==> config.mk <==
export PLATFORM = asap7
export DESIGN_NAME = plru_way_select
export DESIGN_NICKNAME = d
export VERILOG_FILES = /design/src/rtl/plru_way_select.sv
export SDC_FILE = /design/constraint.sdc
export NUM_CORES = 1
export LEC_CHECK = 0
export BUFFER_PORTS_ARGS = -buffer_cell BUFx3_ASAP7_75t_R
export CORE_ASPECT_RATIO = 0.8
export CORE_MARGIN = 2
export CORE_UTILIZATION = 58
export CORNER = BC
export CTS_BUF_LIST = BUFx4_ASAP7_75t_R
export CTS_CLUSTER_SIZE = 12
export DETAILED_ROUTE_END_ITERATION = 6
export GPL_TIMING_DRIVEN = 0
export HOLD_SLACK_MARGIN = 5.0
export PLACE_DENSITY = 0.77
export SYNTH_ARGS = -nofsm -noshare
export SYNTH_HDL_FRONTEND = slang
export SYNTH_SLANG_ARGS = --single-unit
==> constraint.sdc <==
# times in ps, capacitances in fF
create_clock -name clk -period 310 [get_ports clk]
set_clock_uncertainty 20 [all_clocks]
set_input_delay 62 -clock clk [delete_from_list [all_inputs] [get_ports clk]]
set_output_delay 62 -clock clk [all_outputs]
set_load 5 [all_outputs]
==> src/rtl/plru_way_select.sv <==
// plru_way_select: per-set tree-PLRU and valid tracking with a registered 8-way victim lookup.
module plru_way_select #(
    parameter int SET_BITS = 4
) (
    input  logic                clk,
    input  logic                rst_n,
    input  logic                req_valid,
    input  logic [SET_BITS-1:0] req_set,
    output logic                victim_valid,
    output logic [2:0]          victim_way,
    output logic                victim_free,
    input  logic                touch_valid,
    input  logic                touch_fill,
    input  logic [SET_BITS-1:0] touch_set,
    input  logic [2:0]          touch_way,
    input  logic                inval_valid,
    input  logic [SET_BITS-1:0] inval_set,
    input  logic [2:0]          inval_way,
    input  logic                flush
);
    localparam int SETS = 2 ** SET_BITS;

    logic [6:0] plru  [SETS];
    logic [7:0] valid [SETS];
    logic [6:0] req_plru;
    logic [7:0] req_valid_bits;
    logic [3:0] leaf;
    logic [2:0] walk_way;
    logic [2:0] free_way;
    logic       any_free;
    logic [6:0] touch_next;

    assign req_plru       = plru[req_set];
    assign req_valid_bits = valid[req_set];
    assign leaf           = req_plru[6:3];

    always_comb begin
        walk_way[2] = req_plru[0];
        walk_way[1] = walk_way[2] ? req_plru[2] : req_plru[1];
        walk_way[0] = leaf[walk_way[2:1]];
    end

    // Scan downwards so the lowest-index invalid way is the last one kept.
    always_comb begin
        free_way = 3'd0;
        any_free = 1'b0;
        for (int i = 7; i >= 0; i--) begin
            if (!req_valid_bits[i]) begin
                free_way = 3'(i);
                any_free = 1'b1;
            end
        end
    end

    always_comb begin
        touch_next = plru[touch_set];
        touch_next[0] = ~touch_way[2];
        if (touch_way[2])
            touch_next[2] = ~touch_way[1];
        else
            touch_next[1] = ~touch_way[1];
        touch_next[3'd3 + 3'(touch_way[2:1])] = ~touch_way[0];
    end

    // The invalidate is written after the fill so it wins on a same-way collision.
    always_ff @(posedge clk or negedge rst_n) begin
        if (!rst_n) begin
            for (int s = 0; s < SETS; s++) begin
                plru[s]  <= '0;
                valid[s] <= '0;
            end
            victim_valid <= 1'b0;
            victim_way   <= 3'd0;
            victim_free  <= 1'b0;
        end else begin
            victim_valid <= req_valid;
            if (req_valid) begin
                victim_way  <= any_free ? free_way : walk_way;
                victim_free <= any_free;
            end
            if (flush) begin
                for (int s = 0; s < SETS; s++) begin
                    plru[s]  <= '0;
                    valid[s] <= '0;
                end
            end else begin
                if (touch_valid) begin
                    plru[touch_set] <= touch_next;
                    if (touch_fill)
                        valid[touch_set][touch_way] <= 1'b1;
                end
                if (inval_valid)
                    valid[inval_set][inval_way] <= 1'b0;
            end
        end
    end
endmodule

==> results_dict.tcl, run 1 <==
set metrics [dict create \
    postCtsSetupBuffers 0 \
    grtUsageTotal 0.1417 \
    post-place-cells 1880 \
    avg_inst_size_synth_um2 0.1461 \
    firstDrtPassIters 5 \
    area.growth.synth_to_final_pct 10.97 \
    path_delay_family "buffers and inverters" \
    post_dp_cell_area_um2 234.4 \
    synth_ff_type "DFFASRHQNx1" \
    largest_family_of_logic_cells_by_synthesized_area "compound AO/OA/AOI/OAI gates" \
    max_cap_violations 0 \
    slew_viol_final 0 \
    post-route-util 0.6573 \
    nNetsFinal 1829 \
    wirelength_um 6672 \
    synth_seq_area_share 0.4268 \
    p_leak_nw 114.0 \
    synth-async-reset-ratio 1.000 \
    final_hold_viol_count 0 \
    die-height_um 21.33 \
    routed_wire_length_per_instance_um 3.413 \
    fp.dieArea_um2 547.1 \
    drt-m2-wl_um 2029 \
    critical_path.reg2reg.endpoint "plru[110]" \
    crit_path_top_cell_by_count "BUFx2" \
    dp_worst_setup_slack_ps -15.32 \
    post-route-cell-area_um2 241.5 \
    achievable_frequency_ghz 3.682 \
    antenna_violating_nets_post_route 0 \
    timing.setup.critical_path_class "in2reg" \
    synthesized_area_fraction_occupied_by_ao_oa_aoi_and_oai_cells 0.3579 \
    clock_latency_ps 75 \
    number_of_buffers_created_by_cts 42 \
    worst-endpoint-required_ps 355 \
    place_hpwl_um 4738 \
    route.detailed.vias_per_inst 9.288 \
    initial_core_util 0.5923 \
    crit_path_top_delay_cell "NOR2x1" \
    cp.arrival_ps 317 \
    netlist_top_cells_area "DFFASRHQNx1, AOI211x1, OA21x2" \
    dr_wl_m4_um 1657 \
    crit_path_max_incr_delay_ps 43 \
    final_hold_slack_ps 7.317 \
    grt_setup_unrepaired "no" \
    ys_ff_latch 245 \
    finalWeightedCongestion 0.6803 \
    register_area_um2 92.87 \
    multiInputGateArea_um2 107.3 \
    r2r_setup_slack_ps 50 \
    cts_max_path_buffers 3 \
    slew_headroom 0.4330 \
    post-route-period-util 0.8760 \
    cp-start-kind "input port" \
    syn-instance-count 1490 \
    fillCellCount 1909 \
    first_global_vias 15580 \
    synth_largest_area_cell "DFFASRHQNx1" \
    floorplan.io_pins 30 \
    drt_iter0_markers 740 \
    htree_levels 2 \
    tritoncts "done" \
    tot_pwr_mw 2.055 \
    number_of_clock_sinks 245 \
    clock-root-buffer "BUFx4" \
    antennaDiodeCount 0 \
    min_path_type "in2async" \
    worstSetupEndpointType "flip-flop" \
    wl_m3_um 2812 \
    post_synthesis_cell_area_um2 217.6 \
    synth_adder_area_share 0 \
    crit_chain "BUFx3 -> INVx2 -> BUFx2 -> BUFx2 -> NOR2x1 -> AND2x2 -> BUFx2 -> AO32x1" \
    yosysUniqueCellTypes 28 \
    yosys.area_share.xor_xnor 0 \
    num_rows 63 \
    outcome "finished, final reports clean" \
    routed-via-count 18160 \
    postLayoutSetupSlackWorst_ps 38.43 \
    grt_start_max_net_pins 87 \
    r2r-start "plru[89]" \
    path_max_fanout 10 \
    max_slew.worst_pin.slew_ps 181.4 \
    ratio_of_cells_with_drive_above_1_in_the_final_layout 0.3313 \
    buffering_stage_count_on_the_worst_path_with_inverters_included 5 \
    synth_largest_type_area_fraction 0.4268 \
    synth-simple-area-share 0.1352 \
    setup_total_negative_slack_ps 0 \
    grt_pass1_wl_um 9651 \
    power.ir.vdd_worst_uv 4147 \
    globalRoute.totalOverflow 0 \
    path_clk_slew_ps 14 \
    die_width_um 25.66 \
    core_area_um2 367.4 \
    powerDensity_nw_per_um2 8510 \
    place.port_buffers 17 \
    reg2regPathDepth 9 \
    yosys_warnings 1 \
    route.detailed.drc 0 \
    setup_viol 0 \
    final_period_minus_worst_setup_slack_ps 271.6 \
    number_of_standard_cells_in_the_layout_taps_in_and_fillers_out 1955 \
]
-- sequential cells by signal (all words and copies together), names as in the netlist --
signal / flops
valid: 128
plru: 112
victim_way: 3
victim_free: 1
victim_valid: 1
-- worst max path at each step --
stage	startpoint	end	depth (start not counted)
after floorplan	req_set[2]	victim_way[0]	10
after global placement	req_set[0]	victim_way[0]	11
after detailed placement	touch_set[0]	plru[74]	8
after CTS	plru[89]	plru[110]	9
after global routing	touch_set[0]	plru[74]	8
final	touch_set[0]	plru[74]	8
-- where the power goes --
part / total [mW] / leakage, nW / switching [mW] / internal, mW
sequential: 0.673 / 24.4 / 0.00669 / 0.666
combinational: 0.469 / 84.8 / 0.307 / 0.162
clock: 0.913 / 4.82 / 0.456 / 0.458
-- synthesized netlist by cell type, types with 29 or more instances --
cell type    number
AND2x2           86
OR3x1            33
INVx1           134
DFFASRHQNx1     245
AO21x1           72
AOI211x1        128
BUFx2           117
OA211x2         111
AO32x1          112
AO22x1           29
NAND2x1         132
AND3x1           33
OA21x2          138
-- repair_timing --
action | CTS | global route
endpoints found under the hold margin | 54 | 0
resized for setup | 0 | 0
hold buffers | 6 | 0
-- cells in the final DEF (no fill, tap or decap) --
| master | n |
|---|---|
| AO221x2 | 1 |
| AO22x1 | 29 |
| BUFx6f | 6 |
| OR4x1 | 10 |
| INVx1 | 134 |
| NAND2x1 | 132 |
| INVx2 | 13 |
| AOI22x1 | 3 |
| AOI211x1 | 128 |
| OR3x1 | 33 |
| AOI21x1 | 17 |
| AND2x2 | 86 |
| OR2x2 | 15 |
| OA211x2 | 111 |
| AO221x1 | 5 |
| BUFx5 | 1 |
| BUFx4f | 4 |
| NOR2x1 | 21 |
| AO31x2 | 1 |
| AO21x1 | 72 |
| OA33x2 | 12 |
| AND3x1 | 33 |
| AO32x1 | 112 |
| BUFx16f | 3 |
| BUFx2 | 123 |
| OA21x2 | 138 |
| AND4x1 | 4 |
| BUFx4 | 59 |
| BUFx3 | 33 |
| DFFASRHQNx1 | 245 |
| TIEHIx1 | 245 |
-- logic make-up after synthesis --
logic type             count (synthesis)
AOI/OAI and AO/OA                    629
buffers and inverters                281
DFF                                  245
other                                  1
and+or+nand+nor                      334
-- worst register-to-register path, stage delays in order (launching register included) --
cell,delay (ps)
DFFASRHQNx1,45
NAND2x1,8
OA211x2,26
OR3x1,22
AND3x1,18
AO221x1,28
AO21x1,18
AND2x2,22
BUFx3,25
AO32x1,25
-- area by class of cell --
class / count / area share
clock buffers: 59 / 0.02494
inverters: 137 / 0.02500
plain buffers: 144 / 0.04703
tie cells: 245 / 0.04438
flip-flops and latches: 245 / 0.3846
clock inverters: 10 / 0.002415
multi-input cells: 963 / 0.4444
well taps: 126 / 0.01521
repair buffers: 26 / 0.01208
-- routing by layer --
metal	GRT usage	vias to the layer above	share of wire
M2	0.3404	9758	0.30
M3	0.2448	2305	0.42
M4	0.09462	208	0.25
M6	0.003186	4	0.0048
M5	0.02044	22	0.020
M1	-	5861	-
M7	0.001235	-	0.00090
Power figures use the tool's default switching activity.
==> run 2, diff against run 1 <==
Settings changed: ABC_AREA set to 1, SLEW_MARGIN set to 40.
==> run 2 against run 1 <==
Compared with the run above:
- cell count is 15% higher
- critical endpoint is now victim_way[0]
- clock-buffer cell count is 3 higher
- largest power group unchanged
- wire length is 2.4% higher
- via count is 3.7% higher
- clock power is 2% higher
- core utilization is 0.20 points lower
- sequential power is 1% lower
- first-iteration DRC count is 25% lower
- sequential cell count stayed put
- critical path depth is 5 higher
- die area is 4.4% higher
==> results_dict.tcl, run 2 <==
set metrics [dict create \
    number_of_clock_sinks 245 \
    post-route-util 0.6553 \
    globalRoute.totalOverflow 0 \
    synth_seq_area_share 0.4051 \
    crit_path_top_delay_cell "BUFx2" \
    synthesized_area_fraction_occupied_by_ao_oa_aoi_and_oai_cells 0.3454 \
    power.sequential.fraction 0.325 \
    routed-via-count 18840 \
    yosys.area_share.xor_xnor 0 \
    die-height_um 21.78 \
    ratio_of_cells_with_drive_above_1_in_the_final_layout 0.2143 \
    final_period_minus_worst_setup_slack_ps 244.1 \
    pint_mw 1.268 \
    net_switching_fraction_of_the_power 0.3800 \
    grt_setup_unrepaired "no" \
    path_max_fanout 10 \
    postCtsSetupBuffers 0 \
    cp.arrival_ps 283 \
    routed_wire_length_per_instance_um 3.033 \
    route.detailed.vias_per_inst 8.360 \
    slew_headroom 0.3957 \
    worstSetupEndpointType "flip-flop" \
    synth_largest_type_area_fraction 0.4051 \
    cp-start-kind "input port" \
    max_cap_violations 0 \
    post-route-cell-area_um2 254.6 \
    max_slew.worst_pin.slew_ps 193.4 \
    cts_max_path_buffers 3 \
    achievable_frequency_ghz 4.097 \
    firstDrtPassIters 5 \
    synth-simple-area-share 0.1495 \
    yosys_warnings 1 \
    post_synthesis_cell_area_um2 229.3 \
    num_rows 65 \
    place_hpwl_um 4841 \
    powerDensity_nw_per_um2 8032 \
    grt_pass1_wl_um 9862 \
    yosysUniqueCellTypes 33 \
    layout.cells.most_common "INVx1" \
    die_width_um 26.23 \
    place.port_buffers 21 \
    floorplan.io_pins 30 \
    most_frequent_cells_in_the_layout "INVx1, DFFASRHQNx1, TIEHIx1, AO21x1, NAND2x1" \
    nNetsFinal 2123 \
    route.detailed.drc 0 \
    syn-instance-count 1776 \
    synth-async-reset-ratio 1.000 \
    register_area_um2 92.87 \
    synth_largest_area_cell "DFFASRHQNx1" \
    path_clk_slew_ps 15 \
    min_path_type "in2reg" \
    clock-root-buffer "BUFx4" \
    p_clk_frac 0.454 \
    largest_register_ffs 128 \
    fillCellCount 2142 \
    synth_cell_count_leaders "INVx1, DFFASRHQNx1, AO21x1, NAND2x1, OA211x2" \
    p_switching_mw 0.7772 \
    max_flop_register "valid" \
    finalWeightedCongestion 0.6465 \
    ys_ff_latch 245 \
    first_global_vias 15900 \
    yosys.cell_count.top_type "INVx1" \
    core_area_um2 388.6 \
    post_dp_cell_area_um2 246.7 \
    clock_latency_ps 75 \
    initial_core_util 0.5901 \
    htree_levels 2 \
    p_leak_nw 124.1 \
    number_of_buffers_created_by_cts 42 \
    avg_inst_size_synth_um2 0.1291 \
    grt_start_max_net_pins 70 \
    largest_family_of_logic_cells_by_synthesized_area "compound AO/OA/AOI/OAI gates" \
    timing.setup.critical_path_class "in2reg" \
    worst-endpoint-required_ps 349 \
    wirelength_um 6833 \
    synth_ff_type "DFFASRHQNx1" \
    fp.dieArea_um2 571.3 \
    drt_iter0_markers 556 \
    synth_adder_area_share 0 \
    crit_path_max_incr_delay_ps 39 \
    power.ir.vdd_worst_uv 2489 \
    grtUsageTotal 0.1407 \
    share_comb_of_total_power 0.221 \
    netlist_top_cells_area "DFFASRHQNx1, AO21x1, NAND2x1" \
    outcome "finished, final reports clean" \
    tritoncts "done" \
    cts.repair.resized 0 \
    crit_chain "BUFx3 -> INVx2 -> BUFx2 -> BUFx2 -> AO21x1 -> AO21x1 -> NAND2x1 -> OAI21x1 -> NAND2x1 -> AOI21x1 -> NAND2x1 -> AOI21x1 -> AOI21x1" \
    post-route-period-util 0.7874 \
    final_hold_viol_count 0 \
    area.growth.synth_to_final_pct 11.05 \
    reg_top3 "valid: 128 flops, plru: 112 flops, victim_way: 3 flops" \
    antenna_violating_nets_post_route 0 \
    multiInputGateArea_um2 113.5 \
    slew_viol_final 0 \
    setup_viol 0 \
    antennaDiodeCount 0 \
]
run 2: path summary, 6_finish.rpt:
path | slack [ps] | cells past startpoint | to | startpoint
setup / recovery | 66 | 13 | victim_way[0] | req_set[0]
hold / removal | 11 | 4 | plru[38] | touch_way[0]
setup reg to reg | 69 | 8 | plru[93] | plru[16]
hold reg to reg | 18 | 1 | victim_way[2] | victim_way[2]
max in group asynchronous | 153 | 6 | valid[19] | rst_n
min in group asynchronous | 12 | 5 | plru[18] | rst_n
run 2: stage by stage:
stage               std cells  worst slack (ps)  TNS (ps)  hold slack, ps  power [mW]
finish                   2253             65.91         0           10.52       2.045
global route             2253             65.23         0           5.899       2.096
CTS                      2251             72.29         0           5.850       2.024
detailed placement       2174            -4.110    -4.110           18.32       1.116
global placement         2171            -6.073    -218.3           18.13       1.107
floorplan                2020             47.38         0           16.87       1.004
run 2: per-layer routing:
| layer | up-vias | GRT usage | wire (um) |
|---|---|---|---|
| M2 | 10060 | 0.3387 | 2120 |
| M6 | 2 | 0 | 27 |
| M1 | 6365 | - | - |
| M7 | - | 0 | 2 |
| M4 | 205 | 0.07899 | 1581 |
| M5 | 13 | 0.02924 | 185 |
| M3 | 2191 | 0.2488 | 2916 |
run 2: power by group through the flow:
stage | logic [mW] | clock network (mW) | registers (mW)
3_5_place_dp | 0.434 | 0 | 0.682
6_report | 0.452 | 0.928 | 0.666
2_1_floorplan | 0.322 | 0 | 0.682
3_3_place_gp | 0.424 | 0 | 0.683
5_1_grt | 0.464 | 0.967 | 0.666
4_1_cts | 0.436 | 0.921 | 0.666
run 2: kinds of logic (layout without fill, tap and decap cells):
group           Yosys count  count (layout)
buf+inv                 414             517
flops                   245             245
other cells               1             245
compound gates          732             732
simple gates            384             384
run 2: area by class of cell:
cell class                 count  area share
buffer                       117     0.03802
clock buffer                  62     0.02485
clock inverter                 7    0.001603
inverter                     297     0.05188
multi-input combinational   1116      0.4457
sequential                   245      0.3648
tap                          130     0.01489
tie                          245     0.04209
timing repair buffer          34     0.01626
run 2: repair_timing:
| item | CTS | global route |
|---|---|---|
| setup endpoints to repair | 0 | 0 |
| hold endpoints to repair | 84 | 0 |
| hold buffers | 8 | 0 |
run 2: critical path, delay by kind of cell:
| family | cells | cell delay [ps] |
|---|---|---|
| AOI/OAI and AO/OA | 6 | 80 |
| and+or+nand+nor | 3 | 40 |
| buffers and inverters | 4 | 92 |
==> run 3, diff against run 2 <==
Settings changed: PLACE_DENSITY 0.77 to 0.8.
Clock period 310 ps to 200 ps, I/O delays scaled along.
==> run 3 against run 2 <==
Compared with the run above:
- the run now ends with setup timing unresolved
- first-iteration DRC count grew 16%
- global-route usage grew 0.21 points
- sequential share of layout area shrank 1.6 points
- non-clock buffer count grew 85
- register-to-register slack lost 93 ps
- clock-buffer cell count shrank 7
- clock power grew 45%
- hold slack lost 2.8 ps
- highest routed layer is now M6
==> results_dict.tcl, run 3 (synthesized netlist as in run 2, its figures left out) <==
set metrics [dict create \
    outcome "complete, but fails checks" \
    violations "setup timing" \
    initial_core_util 0.5901 \
    final_hold_viol_count 0 \
    max_flop_register "valid" \
    firstDrtPassIters 4 \
    number_of_clock_sinks 245 \
    worstSetupEndpointType "flip-flop" \
    postLayoutSetupSlackWorst_ps -24.01 \
    first_global_vias 16490 \
    htree_levels 2 \
    setup_viol 63 \
    post-route-util 0.6860 \
    layout.cells.most_common "INVx1" \
    post-route-period-util 1.120 \
    powerDensity_nw_per_um2 11870 \
    cp-start-kind "flip-flop" \
    number_of_buffers_created_by_cts 43 \
    drt_iter0_markers 646 \
    place.port_buffers 21 \
    cts_max_path_buffers 3 \
    most_frequent_cells_in_the_layout "INVx1, DFFASRHQNx1, TIEHIx1, AO21x1, NAND2x1" \
    place_hpwl_um 4850 \
    final_period_minus_worst_setup_slack_ps 224.0 \
    cp.arrival_ps 269 \
    fp.dieArea_um2 571.3 \
    grt_setup_unrepaired "yes" \
    clock_latency_ps 75 \
    grtUsageTotal 0.1427 \
    globalRoute.totalOverflow 0 \
    slew_viol_final 0 \
    achievable_frequency_ghz 4.464 \
    largest_register_ffs 128 \
    tritoncts "done" \
    grt_pass1_wl_um 10050 \
    path_max_fanout 3 \
    worst-endpoint-required_ps 245 \
    routed-via-count 19440 \
    wirelength_um 7046 \
    r2r_setup_slack_ps -24 \
    path_clk_slew_ps 14 \
    route.detailed.drc 0 \
    finalWeightedCongestion 0.6465 \
    power.ir.vdd_worst_uv 4364 \
    route.detailed.vias_per_inst 8.334 \
    min_path_type "in2reg" \
    core_area_um2 388.6 \
    max_cap_violations 0 \
    die_width_um 26.23 \
    num_rows 65 \
    max_slew.worst_pin.slew_ps 224.3 \
    nNetsFinal 2209 \
    grt_start_max_net_pins 92 \
    floorplan.io_pins 30 \
    clock-root-buffer "BUFx4" \
    slew_headroom 0.2991 \
    area.growth.synth_to_final_pct 16.25 \
    die-height_um 21.78 \
    p_leak_nw 137.1 \
    reg_top3 "valid: 128 flops, plru: 112 flops, victim_way: 3 flops" \
    dp_worst_setup_slack_ps -79.85 \
    timing.setup.critical_path_class "reg2reg" \
    antenna_violating_nets_post_route 0 \
    routed_wire_length_per_instance_um 3.020 \
    antennaDiodeCount 0 \
    ratio_of_cells_with_drive_above_1_in_the_final_layout 0.2615 \
]
[run 3: cell types whose count changed in the layout (fill, tap and decap cells not counted), moves of 6 or more]
cell,before,now
INVx1,283,268
BUFx3,49,101
BUFx6f,7,31
BUFx2,84,78
NOR2x2,1,23
BUFx4,62,55
NOR2x1,96,74
INVx2,20,35
BUFx12f,0,9
BUFx4f,4,10
[run 3: path summary, 6_finish.rpt]
kind	to	from	depth (start not counted)
hold reg to reg	victim_way[2]	victim_way[2]	2
max in group asynchronous	plru[109]	rst_n	8
hold / removal	plru[1]	flush	5
min in group asynchronous	plru[12]	rst_n	6
setup / recovery	victim_way[0]	valid[122]	12
setup reg to reg	victim_way[0]	valid[122]	12
[run 3: what timing repair did]
item | CTS | global route
resized for setup | 16 | 33
pin swaps | 14 | 32
hold endpoints to repair | 273 | 2
gates cloned | 3 | 2
hold buffers | 21 | 2
setup buffers | 43 | 25
setup endpoints to repair | 83 | 76
[run 3: critical path: stages, from the launching register on]
cell         delay [ps]
DFFASRHQNx1          40
INVx1                 9
OA21x2               19
AOI21x1              13
NAND2x1              10
NAND2x1              12
NAND2x1              12
NAND2x1              16
NOR2x1               14
NAND2x1              17
NOR2x1               11
AOI21x1              11
AOI21x1               7
[run 3: metrics by stage]
step | instance area [um^2] | TNS [ps] | std cells | power, mW | hold WS (ps)
finish | 266.6 | -451.4 | 2333 | 3.165 | 7.747
global route | 266.6 | -620.1 | 2333 | 3.236 | 5.793
CTS | 261.7 | -221.0 | 2303 | 3.099 | 5.604
detailed placement | 249.4 | -9977 | 2173 | 1.756 | 19.35
global placement | 248.7 | -26331 | 2171 | 1.745 | 18.15
floorplan | 243.1 | -1153 | 2020 | 1.584 | 3.097
[run 3: final cells by class]
cell class / count / area [um^2]
flip-flops and latches: 245 / 92.87
tie cells: 245 / 10.72
repair buffers: 120 / 12.16
inverters: 297 / 13.54
plain buffers: 116 / 12.33
fillers: 2035 / 122.0
multi-input cells: 1116 / 115.0
clock buffers: 55 / 5.613
clock inverters: 9 / 0.5540
well taps: 130 / 3.791
[run 3: report_power, final]
part           total [mW]  internal, mW  switching [mW]
sequential           1.03          1.03         0.00644
combinational       0.778         0.253           0.525
clock                1.35         0.663           0.692
[run 3: layer usage]
metal	vias up	part of all wire	track usage	wire [um]
M7	-	0	0	0
M6	0	0.0016	0.001490	11
M5	8	0.022	0.02452	157
M4	182	0.24	0.07766	1692
M3	2355	0.44	0.2585	3092
M2	10370	0.30	0.3421	2092
M1	6531	-	-	-
